$ cat src/rtl/gray_conv_pkg.sv
// Shared types and helpers for the gray_conv_sched slice: FSM state type,
// the out_id width function and a parallel Gray-to-binary reference.
package gray_conv_pkg;

  typedef enum logic [1:0] {IDLE, CONV, DONE} state_t;

  localparam int unsigned GC_MAXW = 64;

  function automatic int unsigned idw(input int unsigned nreq);
    return (nreq <= 1) ? 1 : $clog2(nreq);
  endfunction

  // Each binary bit is the XOR of every Gray bit at or above it.
  function automatic logic [GC_MAXW-1:0] gray2bin_ref(input logic [GC_MAXW-1:0] g);
    logic [GC_MAXW-1:0] b;
    b = g;
    for (int unsigned s = 1; s < GC_MAXW; s++) begin
      b = b ^ (g >> s);
    end
    return b;
  endfunction

endpackage

$ cat src/rtl/gray_conv_sched_arb.sv
// One-hot request arbiter for gray_conv_sched. GRAY_CONV_RR_ARB_EN selects
// round-robin starting after 'last'; otherwise fixed priority, lowest index wins.
module rr_arbiter_onehot #(
  parameter int unsigned NREQ = 2,
  parameter int unsigned IDW  = 1
) (
  input  logic [NREQ-1:0] req,
  input  logic [IDW-1:0]  last,
  input  logic            en,
  output logic [NREQ-1:0] grant
);

`ifdef GRAY_CONV_RR_ARB_EN
  int unsigned last_u;
  logic        found;

  always_comb begin
    grant  = '0;
    found  = 1'b0;
    last_u = int'(last);
    if (en) begin
      for (int unsigned off = 1; off <= NREQ; off++) begin
        for (int unsigned i = 0; i < NREQ; i++) begin
          if (!found && req[i] && (i == ((last_u + off) % NREQ))) begin
            grant[i] = 1'b1;
            found    = 1'b1;
          end
        end
      end
    end
  end
`else
  logic found;
  logic unused_last;

  assign unused_last = ^last;

  always_comb begin
    grant = '0;
    found = 1'b0;
    if (en) begin
      for (int unsigned i = 0; i < NREQ; i++) begin
        if (!found && req[i]) begin
          grant[i] = 1'b1;
          found    = 1'b1;
        end
      end
    end
  end
`endif

endmodule

$ cat src/rtl/gray_conv_sched.sv
// Shares one bit-serial Gray-to-binary converter among NREQ requesters.
// Define GRAY_CONV_RR_ARB_EN for round-robin arbitration (default: fixed priority).
module gray_conv_sched
  import gray_conv_pkg::*;
#(
  parameter  int unsigned W    = 4,
  parameter  int unsigned NREQ = 2,
  localparam int unsigned IDW  = idw(NREQ)
) (
  input  logic              clk,
  input  logic              rst,
  input  logic [NREQ-1:0]   req,
  input  logic [NREQ*W-1:0] gray_in,
  output logic [NREQ-1:0]   grant,
  output logic              busy,
  output logic [W-1:0]      bin_out,
  output logic [IDW-1:0]    out_id,
  output logic              out_valid,
  input  logic              out_ready
);

  localparam int unsigned CW = $clog2(W);

  state_t          state_q, state_d;
  logic [CW-1:0]   cnt_q, cnt_d;
  logic [W-1:0]    shreg_q, shreg_d;
  logic            acc_q, acc_d;
  logic [W-1:0]    bin_q, bin_d;
  logic [IDW-1:0]  id_q, id_d;
  logic [NREQ-1:0] grant_q, grant_d;
  logic            valid_q, valid_d;
  logic            busy_q, busy_d;
  logic [IDW-1:0]  last_q, last_d;

  logic [NREQ-1:0] arb_grant;
  logic            arb_en;
  logic [IDW-1:0]  win_idx;
  logic [W-1:0]    win_gray;
  logic            bit_v;

  assign arb_en = (state_q == IDLE);

  rr_arbiter_onehot #(
    .NREQ (NREQ),
    .IDW  (IDW)
  ) u_arb (
    .req   (req),
`ifdef GRAY_CONV_RR_ARB_EN
    .last  (last_q),
`else
    .last  ('0),
`endif
    .en    (arb_en),
    .grant (arb_grant)
  );

  always_comb begin
    win_idx  = '0;
    win_gray = '0;
    for (int unsigned i = 0; i < NREQ; i++) begin
      if (arb_grant[i]) begin
        win_idx  = IDW'(i);
        win_gray = gray_in[i*W +: W];
      end
    end
  end

  always_comb begin
    state_d = state_q;
    cnt_d   = cnt_q;
    shreg_d = shreg_q;
    acc_d   = acc_q;
    bin_d   = bin_q;
    id_d    = id_q;
    grant_d = '0;
    valid_d = valid_q;
    busy_d  = busy_q;
    bit_v   = 1'b0;
`ifdef GRAY_CONV_RR_ARB_EN
    last_d  = last_q;
`else
    last_d  = '0;
`endif
    unique case (state_q)
      IDLE: begin
        if (|arb_grant) begin
          grant_d = arb_grant;
          id_d    = win_idx;
          last_d  = win_idx;
          shreg_d = win_gray;
          acc_d   = 1'b0;
          cnt_d   = CW'(W - 1);
          busy_d  = 1'b1;
          state_d = CONV;
        end
      end
      CONV: begin
        // acc holds the previous binary bit, so the MSB passes straight through.
        bit_v   = shreg_q[W-1] ^ acc_q;
        acc_d   = bit_v;
        bin_d   = {bin_q[W-2:0], bit_v};
        shreg_d = shreg_q << 1;
        cnt_d   = cnt_q - 1'b1;
        if (cnt_q == '0) begin
          valid_d = 1'b1;
          state_d = DONE;
        end
      end
      DONE: begin
        if (valid_q && out_ready) begin
          valid_d = 1'b0;
          busy_d  = 1'b0;
          state_d = IDLE;
        end
      end
      default: state_d = IDLE;
    endcase
  end

  always_ff @(posedge clk) begin
    if (rst) begin
      state_q <= IDLE;
      cnt_q   <= '0;
      shreg_q <= '0;
      acc_q   <= 1'b0;
      bin_q   <= '0;
      id_q    <= '0;
      grant_q <= '0;
      valid_q <= 1'b0;
      busy_q  <= 1'b0;
      last_q  <= IDW'(NREQ - 1);
    end else begin
      state_q <= state_d;
      cnt_q   <= cnt_d;
      shreg_q <= shreg_d;
      acc_q   <= acc_d;
      bin_q   <= bin_d;
      id_q    <= id_d;
      grant_q <= grant_d;
      valid_q <= valid_d;
      busy_q  <= busy_d;
      last_q  <= last_d;
    end
  end

  assign grant     = grant_q;
  assign busy      = busy_q;
  assign bin_out   = bin_q;
  assign out_id    = id_q;
  assign out_valid = valid_q;

endmodule

$ cat config.mk
export PLATFORM = ihp-sg13g2
export DESIGN_NAME = gray_conv_sched
export DESIGN_NICKNAME = d
export VERILOG_FILES = /design/src/rtl/gray_conv_pkg.sv /design/src/rtl/gray_conv_sched_arb.sv /design/src/rtl/gray_conv_sched.sv
export SDC_FILE = /design/constraint.sdc
export NUM_CORES = 1
export LEC_CHECK = 0
export ABC_AREA = 0
export BUFFER_PORTS_ARGS = -buffer_cell sg13g2_buf_2
export CORE_AREA = 18 18 81 84
export DETAILED_ROUTE_END_ITERATION = 10
export DIE_AREA = 0 0 99 102
export PLACE_DENSITY_LB_ADDON = 0.08
export SETUP_SLACK_MARGIN = 0.5
export SLEW_MARGIN = 20
export SYNTH_ARGS = -nofsm -noshare
export SYNTH_HDL_FRONTEND = slang
export SYNTH_SLANG_ARGS = --single-unit
$ cat constraint.sdc
create_clock -name clk -period 0.9 [get_ports clk]
set_input_delay 0.135 -clock clk [delete_from_list [all_inputs] [get_ports clk]]
set_output_delay 0.135 -clock clk [all_outputs]
set_load 0.01 [all_outputs]
# [Word level (Yosys, flattened, before mapping)]
# Index checks and enable logic that the tools add are counted.
[totals] ff_bits=18 input_bits=13 word_cells=55
[classes] addsub=1 eq_ne=5 mux=22 bitwise=3 n_reduce_logical=15
[ops] op="2-to-1 mux 4 bit" count=3
[ops] op="2-to-1 mux 2 bit" count=5
[ops] op="AND reduction 3 bit" count=3
[ops] op="2-to-1 mux 1 bit" count=8
[ops] op="one-hot mux 4 bit (2 select lines)" count=1
[ops] op="one-hot mux 1 bit (2 select lines)" count=3
[ops] op="one-hot mux 2 bit (3 select lines)" count=1
[ops] op="nonzero test 2 bit" count=3
[ops] op="zero test 2 bit" count=2
[ops] op="!= test 2 bit, second input constant" count=2
[ops] op="one-hot mux 2 bit (2 select lines)" count=1
[ops] op="AND reduction 2 bit" count=2
[ops] op="OR reduction 3 bit" count=1
[ops] op="== test 2 x 1 -> 1 bit, second input constant" count=1
[ops] op="== test 2 bit, second input constant" count=1
[ops] op="logical AND 1 bit" count=2
[ops] op="!= test 2 x 1 -> 1 bit, second input constant" count=1
[ops] op="inverter 1 bit" count=2
[ops] op="OR reduction 2 bit" count=1
[ops] op="subtractor 2 x 1 -> 2 bit, second input constant" count=1
[ops] op="zero test 1 bit" count=1
[ops] op="XOR 1 bit" count=1

# [Longest topological paths before layout]
# Gate-level depths: netlist (run 1).
[logic_depth] ltp_word=10 mapped_depth=5 mapped_depth_nobuf=4

# [Hierarchy]
# Synthesis (run 1) repeated with hierarchy kept, for this count alone.
[hier_totals] cells_unflattened=106 hier_area_um2=1787.0
[modules_own_cells] module="gray_conv_sched" instances=1 cells_per_inst=103 area_per_inst_um2=1756.2 seq_area_each_um2=881.8
[modules_own_cells] module="rr_arbiter_onehot" instances=1 cells_per_inst=3 area_per_inst_um2=30.8 seq_area_each_um2=0.0

# [Least setup slack after synthesis (run 1)]
# OpenSTA, ideal clock, no wires.
[synth_path] path_type="flip-flop to flip-flop" startpoint="register state_q[0]" endpoint="register cnt_q[1]" arrival_ps=621 setup_slack_ps=155 path_stages_with_launch=5 path_buffers=0 synth_period_minus_slack_ps=745 path_cell_list="dfrbpq_1 nor2b_1 nand2_1 a21oi_1 nor3_1"
[synth_between] elab_chain_len=5 word_cells_on_any_way=8
[synth_rtl] element="from (decl)" line="gray_conv_sched.sv:24" rtl="state_t state_q, state_d;"
[synth_rtl] element="from (signal assigned)" line="gray_conv_sched.sv:133" rtl="state_q <= state_d;"
[synth_rtl] element="zero test 2 bit" line="gray_conv_sched.sv:41, gray_conv_sched.sv:84"
[synth_rtl] element="2-to-1 mux 2 bit" line="gray_conv_sched_arb.sv:41" rtl="if (en) begin"
[synth_rtl] element="OR reduction 2 bit" line="gray_conv_sched.sv:86" rtl="if (|arb_grant) begin"
[synth_rtl] element="!= test 2 x 1 -> 1 bit (no line)"
[synth_rtl] element="AND reduction 2 bit (no line)"
[synth_rtl] element="to (signal assigned)" line="gray_conv_sched.sv:134" rtl="cnt_q <= cnt_d;"
[synth_rtl] element="to (decl)" line="gray_conv_sched.sv:25" rtl="logic [CW-1:0] cnt_q, cnt_d;"
# Parallel ways exist; a longest one is shown, timed or not.
# A chain may end at the register's enable or synchronous reset.

# [Worst setup path in the final report (run 1)]
[layout_path] startpoint="register state_q[0]" endpoint="register shreg_q[1]"
[layout_between] elab_chain_len=6 word_cells_on_any_way=11
[layout_rtl] element="zero test 2 bit" line="gray_conv_sched.sv:41, gray_conv_sched.sv:84"
[layout_rtl] element="2-to-1 mux 2 bit" line="gray_conv_sched_arb.sv:41"
[layout_rtl] element="2-to-1 mux 4 bit (2 in series)" line="gray_conv_sched.sv:61" rtl="if (arb_grant[i]) begin"
[layout_rtl] element="2-to-1 mux 4 bit" line="gray_conv_sched.sv:86"
[layout_rtl] element="one-hot mux 4 bit (2 select lines)" line="gray_conv_sched.sv:84" rtl="unique case (state_q)"
[layout_rtl] element="to (signal assigned)" line="gray_conv_sched.sv:135" rtl="shreg_q <= shreg_d;"
[layout_rtl] element="to (decl)" line="gray_conv_sched.sv:26" rtl="logic [W-1:0] shreg_q, shreg_d;"
# Parallel ways exist; a longest one is shown, timed or not. The select of a mux whose other input is x is not followed.

==> impl_metrics.env, run 1 <==
export IMPL_cpMaxStageDelayCell="dfrbpq_2"
export IMPL_power_frac_clock=0.172
export IMPL_netlist_area_mm2=0.00159
export IMPL_crit_family="simple AND/OR/NAND/NOR gates"
export IMPL_grt_pass1_vias=838
export IMPL_drt_iter0_drc=76
export IMPL_crit_path_cell_trace="buf_2 -> nor3_2 -> or2_2 -> a221oi_1 -> nor3_1"
export IMPL_grt_remaining_overflow=0
export IMPL_worst_pin_slew_ns=0.190
export IMPL_grt_antenna_before_repair=0
export IMPL_finalSetupViolCount=0
export IMPL_nets=176
export IMPL_dp_hpwl_um=2180
export IMPL_routedWlPerCell_um=18.3
export IMPL_cp_start_kind="register"
export IMPL_path_max_fanout=6
export IMPL_cts_max_level=2
export IMPL_maxSlewHeadroom=0.924
export IMPL_grt_pass1_wl_um=4960
export IMPL_synth_flop_cell="dfrbpq_1"
export IMPL_vias=793
export IMPL_critPathCaptureType="register"
export IMPL_cts_root_buf="buf_2"
export IMPL_fp_dieW_um=99
export IMPL_die_area_mm2=0.0101
export IMPL_drt_vias_per_instance=4.84
export IMPL_ys_ff_latch=18
export IMPL_fp_coreArea_mm2=0.00401
export IMPL_min_period_ns=0.813
export IMPL_fanout_violations=0
export IMPL_synth_distinct_cells=22
export IMPL_min_period_over_period=0.904
export IMPL_critPathKind="reg2reg"
export IMPL_grt_max_degree=9
export IMPL_synth_top_area_frac=0.556
export IMPL_cts_buffers=5
export IMPL_crit_buf_inv=1
export IMPL_ir_worst_vdd_mv=6.26
export IMPL_seq_power_share=0.645
export IMPL_synth_area_leaders="dfrbpq_1 (56%), nand2_1 (9.2%), a21oi_1 (6.3%)"
export IMPL_syn_avg_cell_area_um2=16.5
export IMPL_synth_most_common_cell="nand2_1"
export IMPL_ios=22
export IMPL_synth_area_leader_cell="dfrbpq_1"
export IMPL_route_detailed_drc=0
export IMPL_ant_nets=0
export IMPL_core_rowCount=17
export IMPL_drt_total_wl_um=3000
export IMPL_path_clk_slew_ns=0.07
export IMPL_p_int_uw=1480
export IMPL_power_leakage_uw=0.117
export IMPL_syn_inst=96
export IMPL_p_per_area_mw_per_mm2=824
export IMPL_yosysWarnings=1
export IMPL_hold_violations=0
export IMPL_hold_ws_ns=0.116
export IMPL_drive_gt1_frac=0.396
export IMPL_crit_required_ns=0.97
export IMPL_clockBufferDepth=2
export IMPL_max_freq_ghz=1.23
export IMPL_fin_setup_tns_ns=0
export IMPL_ys_seq_area_frac=0.556
export IMPL_hp_class="in2reg"
export IMPL_p_comb_frac=0.183
export IMPL_critPathMaxStageDelay_ns=0.22
export IMPL_drv_slew=0
export IMPL_status="completed"
export IMPL_grtUsageTotal=0.0464
export IMPL_insertion_delay_ns=0.21
export IMPL_skew_ns=0.0117
export IMPL_pre_cts_slack_ns=0.0843
export IMPL_place_gp_congestion=0.498
export IMPL_rsz0062_at_grt="true"
export IMPL_taps=0
export IMPL_postCtsHoldBufs=0
export IMPL_first_pass_iters=4
export IMPL_areaGrowthSynthToFinish_pct=43.8
export IMPL_max_cap_violations=0
export IMPL_switching_power_uw=398
export IMPL_crit_arrival_ns=0.89
export IMPL_switching_share=0.212
export IMPL_diodes=0
export IMPL_initial_utilization=0.395
export IMPL_clkSinkCount=18
export IMPL_worst_slack_ns=0.0866
export IMPL_synth_common_cells="nand2_1 (20), dfrbpq_1 (18), a21oi_1 (11)"
export IMPL_nFillCells=246
export IMPL_io_buffers=21
export IMPL_die_height_um=102
export IMPL_cts_tree="built"
registers in the layout, indices dropped and copies added, names as in the netlist:
register   count
grant          2
bin_out        4
out_id         1
out_valid      1
cnt_q          2
state_q        2
shreg_q        4
acc_q          1
busy           1
path summary, 6_finish.rpt:
path | start | end | slack [ns] | cells past startpoint
worst max-delay path | state_q[0]$_SDFFE_PP0P_ | shreg_q[1]$_SDFFE_PP0P_ | 0.09 | 5
worst min-delay path | rst | acc_q$_SDFFE_PP0P_ | 0.12 | 2
worst max register to register | state_q[0]$_SDFFE_PP0P_ | shreg_q[1]$_SDFFE_PP0P_ | 0.09 | 5
worst min register to register | shreg_q[2]$_SDFFE_PP0P_ | shreg_q[2]$_SDFFE_PP0P_ | 0.32 | 2
power by group through the flow:
stage / sequential (uW) / clock [uW] / combinational, uW
after floorplan: 1230 / 0 / 173
after global routing: 1220 / 368 / 388
after CTS: 1210 / 336 / 300
final: 1210 / 323 / 345
after global placement: 1230 / 0 / 242
after detailed placement: 1230 / 0 / 244
stage by stage:
| stage | cells | total power (uW) | util | area [um2] |
|---|---|---|---|---|
| 4_1_cts | 157 | 1850 | 0.535 | 2140 |
| 5_1_grt | 164 | 1970 | 0.569 | 2280 |
| 2_1_floorplan | 113 | 1400 | - | 1750 |
| 3_3_place_gp | 135 | 1480 | 0.481 | 1930 |
| 6_report | 164 | 1880 | 0.569 | 2280 |
| 3_5_place_dp | 135 | 1480 | 0.481 | 1930 |
cell usage in the layout, fill, tap and decap left out, types with 5 or more instances in the layout:
cell,count
buf_2,30
buf_1,19
tiehi,18
dfrbpq_1,14
nand2_1,12
o21ai_1,8
nand2_2,8
a21oi_2,7
inv_1,5
nor2_1,5
nor3_1,5
worst register-to-register path, delay by kind of cell (launching register included):
family,cells,stage delay (ns)
flops,1,0.22
compound gates,1,0.06
buf+inv,1,0.08
simple gates,3,0.32
logic make-up (layout without fill, tap and decap cells):
family	count (synthesis)	in the layout	share of synthesized area
XOR/XNOR	1	1	0.00915
buffers and inverters	8	59	0.0435
flip-flops	18	18	0.556
other	1	18	0.00458
AND/OR/NAND/NOR	45	45	0.244
AO/OA/AOI/OAI	23	23	0.143
layer usage:
metal	share of wire	wire [um]	track usage	vias to the layer above
Metal5	0	0	0	-
Metal4	0.0053	16	0	0
Metal3	0.42	1250	0.0740	6
Metal2	0.58	1730	0.116	333
Metal1	-	-	-	454
area by class of cell:
cell class                      instances  area, um2  share of cell area
Sequential cell                        18        889               0.390
Multi-Input combinational cell         69        722               0.317
Timing Repair Buffer                   47        452               0.198
Tie cell                               18        131              0.0573
Clock buffer                            6       52.6              0.0231
Inverter                                4       23.6              0.0103
Clock inverter                          2       10.9             0.00477
what timing repair did:
| action | 4_1_cts | 5_1_grt |
|---|---|---|
| setup buffers | 14 | 7 |
| pin swaps | 10 | 10 |
| resized for setup | 11 | 16 |
| endpoints found under the hold margin | 0 | 0 |
| endpoints found under the setup margin | 27 | 27 |
Power figures use the tool's default switching activity.
==> inputs of run 2 (changes only) <==
--- a/config.mk
+++ b/config.mk
@@ -11,5 +11,7 @@
 export DETAILED_ROUTE_END_ITERATION = 10
 export DIE_AREA = 0 0 99 102
+export HOLD_SLACK_MARGIN = 0.06
 export PLACE_DENSITY_LB_ADDON = 0.08
+export REMOVE_ABC_BUFFERS = 1
 export SETUP_SLACK_MARGIN = 0.5
 export SLEW_MARGIN = 20
==> constraint.sdc (replaced) <==
create_clock -name clk -period 0.9 [get_ports clk]
set_input_delay 0.135 -clock clk [delete_from_list [all_inputs] [get_ports clk]]
set_output_delay 0.135 -clock clk [all_outputs]
set_load 0.1 [all_outputs]
==> run 2 against run 1 <==
  * Sequential share of layout area decreased by 3.5 points
  * Clock skew increased by 0.0019 ns
  * Total power increased by 8.7%
  * Flip-flop and latch count unchanged
  * Die area unchanged
  * Cell area increased by 11%
  * Global-route usage increased by 0.45 points
  * Critical path type unchanged
  * Critical endpoint is now shreg_q[3]$_SDFFE_PP0P_
  * Largest cell class unchanged
  * Highest routed layer unchanged
==> impl_metrics.env, run 2 (same netlist as run 1, synthesis figures left out) <==
export IMPL_fanout_violations=0
export IMPL_critPathMaxStageDelay_ns=0.23
export IMPL_grt_pass1_wl_um=5450
export IMPL_crit_arrival_ns=0.90
export IMPL_status="completed"
export IMPL_worst_slack_ns=0.0383
export IMPL_nFillCells=201
export IMPL_vias=822
export IMPL_grt_remaining_overflow=0
export IMPL_core_rowCount=17
export IMPL_critPathKind="reg2reg"
export IMPL_dp_hpwl_um=2200
export IMPL_grtUsageTotal=0.0509
export IMPL_routedWlPerCell_um=21.0
export IMPL_worst_pin_slew_ns=0.149
export IMPL_path_max_fanout=7
export IMPL_cts_tree="built"
export IMPL_rrSetupSlack_ns=0.04
export IMPL_rsz0062_at_grt="true"
export IMPL_crit_required_ns=0.94
export IMPL_drv_slew=0
export IMPL_grt_pass1_vias=862
export IMPL_cts_max_level=2
export IMPL_cp_start_kind="register"
export IMPL_ant_nets=0
export IMPL_fin_setup_tns_ns=0
export IMPL_cpMaxStageDelayCell="dfrbpq_2"
export IMPL_cts_buffers=5
export IMPL_finalSetupViolCount=0
export IMPL_drt_iter0_drc=24
export IMPL_route_detailed_drc=0
export IMPL_drive_gt1_frac=0.411
export IMPL_ir_worst_vdd_mv=4.89
export IMPL_fp_coreArea_mm2=0.00401
export IMPL_place_gp_congestion=0.490
export IMPL_maxSlewHeadroom=0.940
export IMPL_pre_cts_slack_ns=0.0360
export IMPL_final_cell_mix="buf_2 (21), buf_1 (19), tiehi (18)"
export IMPL_min_period_ns=0.862
export IMPL_insertion_delay_ns=0.19
export IMPL_final_core_util=0.630
export IMPL_die_height_um=102
export IMPL_grt_max_degree=9
export IMPL_clkSinkCount=18
export IMPL_hp_class="in2reg"
export IMPL_critPathCaptureType="register"
export IMPL_final_common_cell="buf_2"
export IMPL_taps=0
export IMPL_grt_antenna_before_repair=0
export IMPL_fp_dieW_um=99
export IMPL_crit_path_cell_trace="buf_8 -> nand2b_1 -> o21ai_1 -> a221oi_1 -> nor3_1"
export IMPL_skew_ns=0.0137
export IMPL_max_cap_violations=0
export IMPL_path_clk_slew_ns=0.07
export IMPL_nets=176
export IMPL_drt_vias_per_instance=5.04
export IMPL_drt_total_wl_um=3420
export IMPL_cts_root_buf="buf_2"
export IMPL_first_pass_iters=4
export IMPL_max_freq_ghz=1.16
export IMPL_clockBufferDepth=2
export IMPL_p_per_area_mw_per_mm2=808
export IMPL_io_buffers=21
export IMPL_power_leakage_uw=0.116
export IMPL_die_area_mm2=0.0101
export IMPL_initial_utilization=0.395
export IMPL_hold_violations=0
export IMPL_ios=22
export IMPL_min_period_over_period=0.957
export IMPL_diodes=0
export IMPL_areaGrowthSynthToFinish_pct=59.4
==> run 2: report_power, final <==
part,switching (uW),internal [uW]
Clock,181,117
Combinational,270,245
Sequential,50.6,1180
==> run 2: timing repair <==
| item | CTS | global route |
|---|---|---|
| gates resized for setup | 54 | 5 |
| setup buffers | 13 | 4 |
| setup endpoints to repair | 27 | 27 |
| pin swaps | 14 | 15 |
| cloned | 0 | 0 |
| hold buffers | 0 | 0 |
==> run 2: worst paths after layout <==
kind	from	endpoint	cells past startpoint
setup / recovery	state_q[0]$_SDFFE_PP0P_	shreg_q[3]$_SDFFE_PP0P_	5
hold / removal	rst	bin_out[1]$_SDFFE_PP0P_	2
hold reg to reg	cnt_q[1]$_SDFFE_PP0P_	cnt_q[1]$_SDFFE_PP0P_	2
setup reg to reg	state_q[0]$_SDFFE_PP0P_	shreg_q[3]$_SDFFE_PP0P_	5
==> run 2: per-layer routing <==
layer   routed length (um)  track usage  vias up
Metal5                   0            0        -
Metal3                1230       0.0695       12
Metal4                  41            0        0
Metal1                   -            -      452
Metal2                2140        0.142      358
==> run 2: final cells by class <==
cell class | instances | area (um2) | area share
clock buffers | 5 | 45.4 | 0.0179
clock inverters | 2 | 10.9 | 0.00431
inverters | 4 | 21.8 | 0.00861
multi-input cells | 69 | 726 | 0.287
flip-flops and latches | 18 | 896 | 0.355
tie cells | 18 | 131 | 0.0517
repair buffers | 47 | 697 | 0.276
==> run 2: through the flow <==
stage | instances | hold slack [ns] | power (uW) | cell area, um2
final | 163 | 0.126 | 2040 | 2530
after global routing | 163 | 0.109 | 2140 | 2530
after CTS | 159 | 0.114 | 2020 | 2470
after detailed placement | 139 | 0.286 | 1570 | 1940
after global placement | 139 | 0.283 | 1570 | 1940
after floorplan | 109 | 0.188 | 1450 | 1660
==> run 2: worst max-delay path: cells and delay by family, from the launching register on <==
family / cells / cell delay (ns)
AO/OA/AOI/OAI: 2 / 0.19
buffers and inverters: 1 / 0.09
flip-flops: 1 / 0.23
AND/OR/NAND/NOR: 2 / 0.19
==> inputs of run 3 (changes only) <==
- CAP_MARGIN: default -> 25
- SYNTH_HIERARCHICAL: default -> 1
==> run 3 against run 2 <==
  * The flow now finishes with violations (setup timing)
  * Critical endpoint is now shreg_q[0]$_SDFFE_PP0P_
  * Die area unchanged
  * Highest routed layer unchanged
  * Clock skew is 0.0041 ns lower
  * Largest power group unchanged
  * Synthesized cell count rose by 9.4%
  * Cell area is 4.6% higher
  * Largest cell class unchanged
==> impl_metrics.env, run 3 <==
export IMPL_status="finished, violations left"
export IMPL_violations="setup timing"
export IMPL_dr_wl_metal4_um=32
export IMPL_grtUsageTotal=0.0520
export IMPL_drt_vias_per_instance=5.10
export IMPL_drive_gt1_frac=0.364
export IMPL_hold_ws_ns=0.132
export IMPL_worst_slack_ns=-0.0876
export IMPL_routedWlPerCell_um=20.2
export IMPL_crit_top_cell="nor2_2"
export IMPL_die_area_mm2=0.0101
export IMPL_pre_cts_slack_ns=-0.151
export IMPL_postCtsHoldBufs=0
export IMPL_cts_buffers=5
export IMPL_switching_power_uw=1020
export IMPL_clkSinkCount=18
export IMPL_metal2_length_um=2170
export IMPL_metal3RoutedLength_um=1350
export IMPL_cpMaxStageDelayCell="or4_1"
export IMPL_place_gp_congestion=0.455
export IMPL_initial_utilization=0.444
export IMPL_crit_path_cell_trace="nor2_2 -> nand2_2 -> nor2_2 -> nor2_1 -> or4_1 -> o21ai_1"
export IMPL_hold_violations=0
export IMPL_crit_required_ns=0.96
export IMPL_core_rowCount=17
export IMPL_maxSlewHeadroom=0.933
export IMPL_grt_antenna_before_repair=0
export IMPL_skew_ns=0.00955
export IMPL_top_layer="Metal4"
export IMPL_grt_pass1_wl_um=5620
export IMPL_yosysWarnings=4
export IMPL_fp_dieW_um=99
export IMPL_drv_slew=0
export IMPL_max_freq_ghz=1.01
export IMPL_grt_pass1_vias=939
export IMPL_fp_coreArea_mm2=0.00401
export IMPL_path_max_fanout=6
export IMPL_cp_start_kind="register"
export IMPL_grt_remaining_overflow=0
export IMPL_insertion_delay_ns=0.19
export IMPL_dp_cells=159
export IMPL_cts_tree="built"
export IMPL_areaGrowthSynthToFinish_pct=48.5
export IMPL_critPathCaptureType="register"
export IMPL_worst_pin_slew_ns=0.168
export IMPL_seq_power_share=0.466
export IMPL_vias=897
export IMPL_drt_total_wl_um=3550
export IMPL_power_frac_clock=0.096
export IMPL_ant_nets=0
export IMPL_final_cell_mix="buf_2 (26), buf_1 (19), tiehi (18)"
export IMPL_p_per_area_mw_per_mm2=1180
export IMPL_nets=189
export IMPL_netlist_area_mm2=0.00178
export IMPL_cts_max_level=2
export IMPL_final_common_cell="buf_2"
export IMPL_p_int_uw=2100
export IMPL_fanout_violations=0
export IMPL_ios=22
export IMPL_finalSetupViolCount=11
export IMPL_p_comb_frac=0.438
export IMPL_ir_worst_vdd_mv=9.20
export IMPL_fin_total_pwr_uw=3120
export IMPL_clockBufferDepth=2
export IMPL_min_period_ns=0.988
export IMPL_cts_root_buf="buf_2"
export IMPL_crit_buf_inv=0
export IMPL_io_buffers=21
export IMPL_route_detailed_drc=0
export IMPL_grt_max_degree=9
export IMPL_die_height_um=102
export IMPL_hp_class="in2reg"
export IMPL_crit_family="simple AND/OR/NAND/NOR gates"
export IMPL_taps=0
export IMPL_rsz0062_at_grt="true"
export IMPL_dp_hpwl_um=2600
export IMPL_syn_inst=105
export IMPL_crit_arrival_ns=1.05
export IMPL_drt_iter0_drc=50
export IMPL_max_cap_violations=0
export IMPL_syn_avg_cell_area_um2=17.0
export IMPL_critPathKind="reg2reg"
export IMPL_path_clk_slew_ns=0.06
export IMPL_switching_share=0.327
export IMPL_power_leakage_uw=0.106
export IMPL_critPathMaxStageDelay_ns=0.21
export IMPL_layoutNonFillerInstCount=176
export IMPL_diodes=0
export IMPL_min_period_over_period=1.10
export IMPL_first_pass_iters=4
## run 3: cell types whose count changed in the layout (fill, tap and decap cells not counted), moves of 3 or more
cell | previous run | this run
nor2b_1 | 1 | 4
o21ai_1 | 8 | 4
nand3b_1 | 0 | 3
buf_2 | 21 | 26
nand2_1 | 10 | 14
nand2_2 | 10 | 2
a21oi_2 | 5 | 2
nor2_1 | 5 | 8
a21oi_1 | 6 | 9
a22oi_1 | 1 | 4
buf_8 | 6 | 3
## run 3: timing repair
action                                  4_1_cts  5_1_grt
setup buffers                                 8        2
pin swaps                                     4        5
resized for setup                            42       13
endpoints found under the setup margin       27       27
## run 3: worst reg2reg max path: cells and delay by family, from the launching register on
family	cells	stage delay, ns
AO/OA/AOI/OAI	1	0.10
flip-flops	1	0.20
AND/OR/NAND/NOR	5	0.56
## run 3: area by class of cell
type	instances	area [um2]
tie	18	131
timing repair buffer	52	746
inverter	5	29.0
fill	210	1370
multi-input combinational	76	784
clock buffer	5	45.4
sequential	18	898
clock inverter	2	10.9
## run 3: stage by stage
stage,cell area [um2],util,setup TNS [ns]
floorplan,1770,-,-2.60
global route,2640,0.659,-1.59
global placement,2130,0.530,-0.785
finish,2640,0.659,-0.631
CTS,2550,0.636,-0.608
detailed placement,2130,0.530,-1.45
## run 3: per-layer routing
metal   GRT usage  up-vias
Metal1          -      495
Metal2      0.142      396
Metal3     0.0728        6
Metal4          0        0
Metal5          0        -
## run 3: path summary, 6_finish.rpt
| path | from | endpoint | slack [ns] | depth (start not counted) |
|---|---|---|---|---|
| worst max-delay path | state_q[1]$_SDFFE_PP0P_ | shreg_q[0]$_SDFFE_PP0P_ | -0.09 | 6 |
| worst min-delay path | rst | out_valid$_SDFFE_PP0P_ | 0.13 | 2 |
| worst max register to register | state_q[1]$_SDFFE_PP0P_ | shreg_q[0]$_SDFFE_PP0P_ | -0.09 | 6 |
| worst min register to register | acc_q$_SDFFE_PP0P_ | acc_q$_SDFFE_PP0P_ | 0.32 | 2 |
## run 3: power by group through the flow
stage,Sequential (uW),Combinational [uW],Clock [uW]
CTS,1440,1280,309
global placement,1420,1050,0
global route,1470,1470,362
detailed placement,1430,1050,0
floorplan,1680,433,0
finish,1450,1360,300
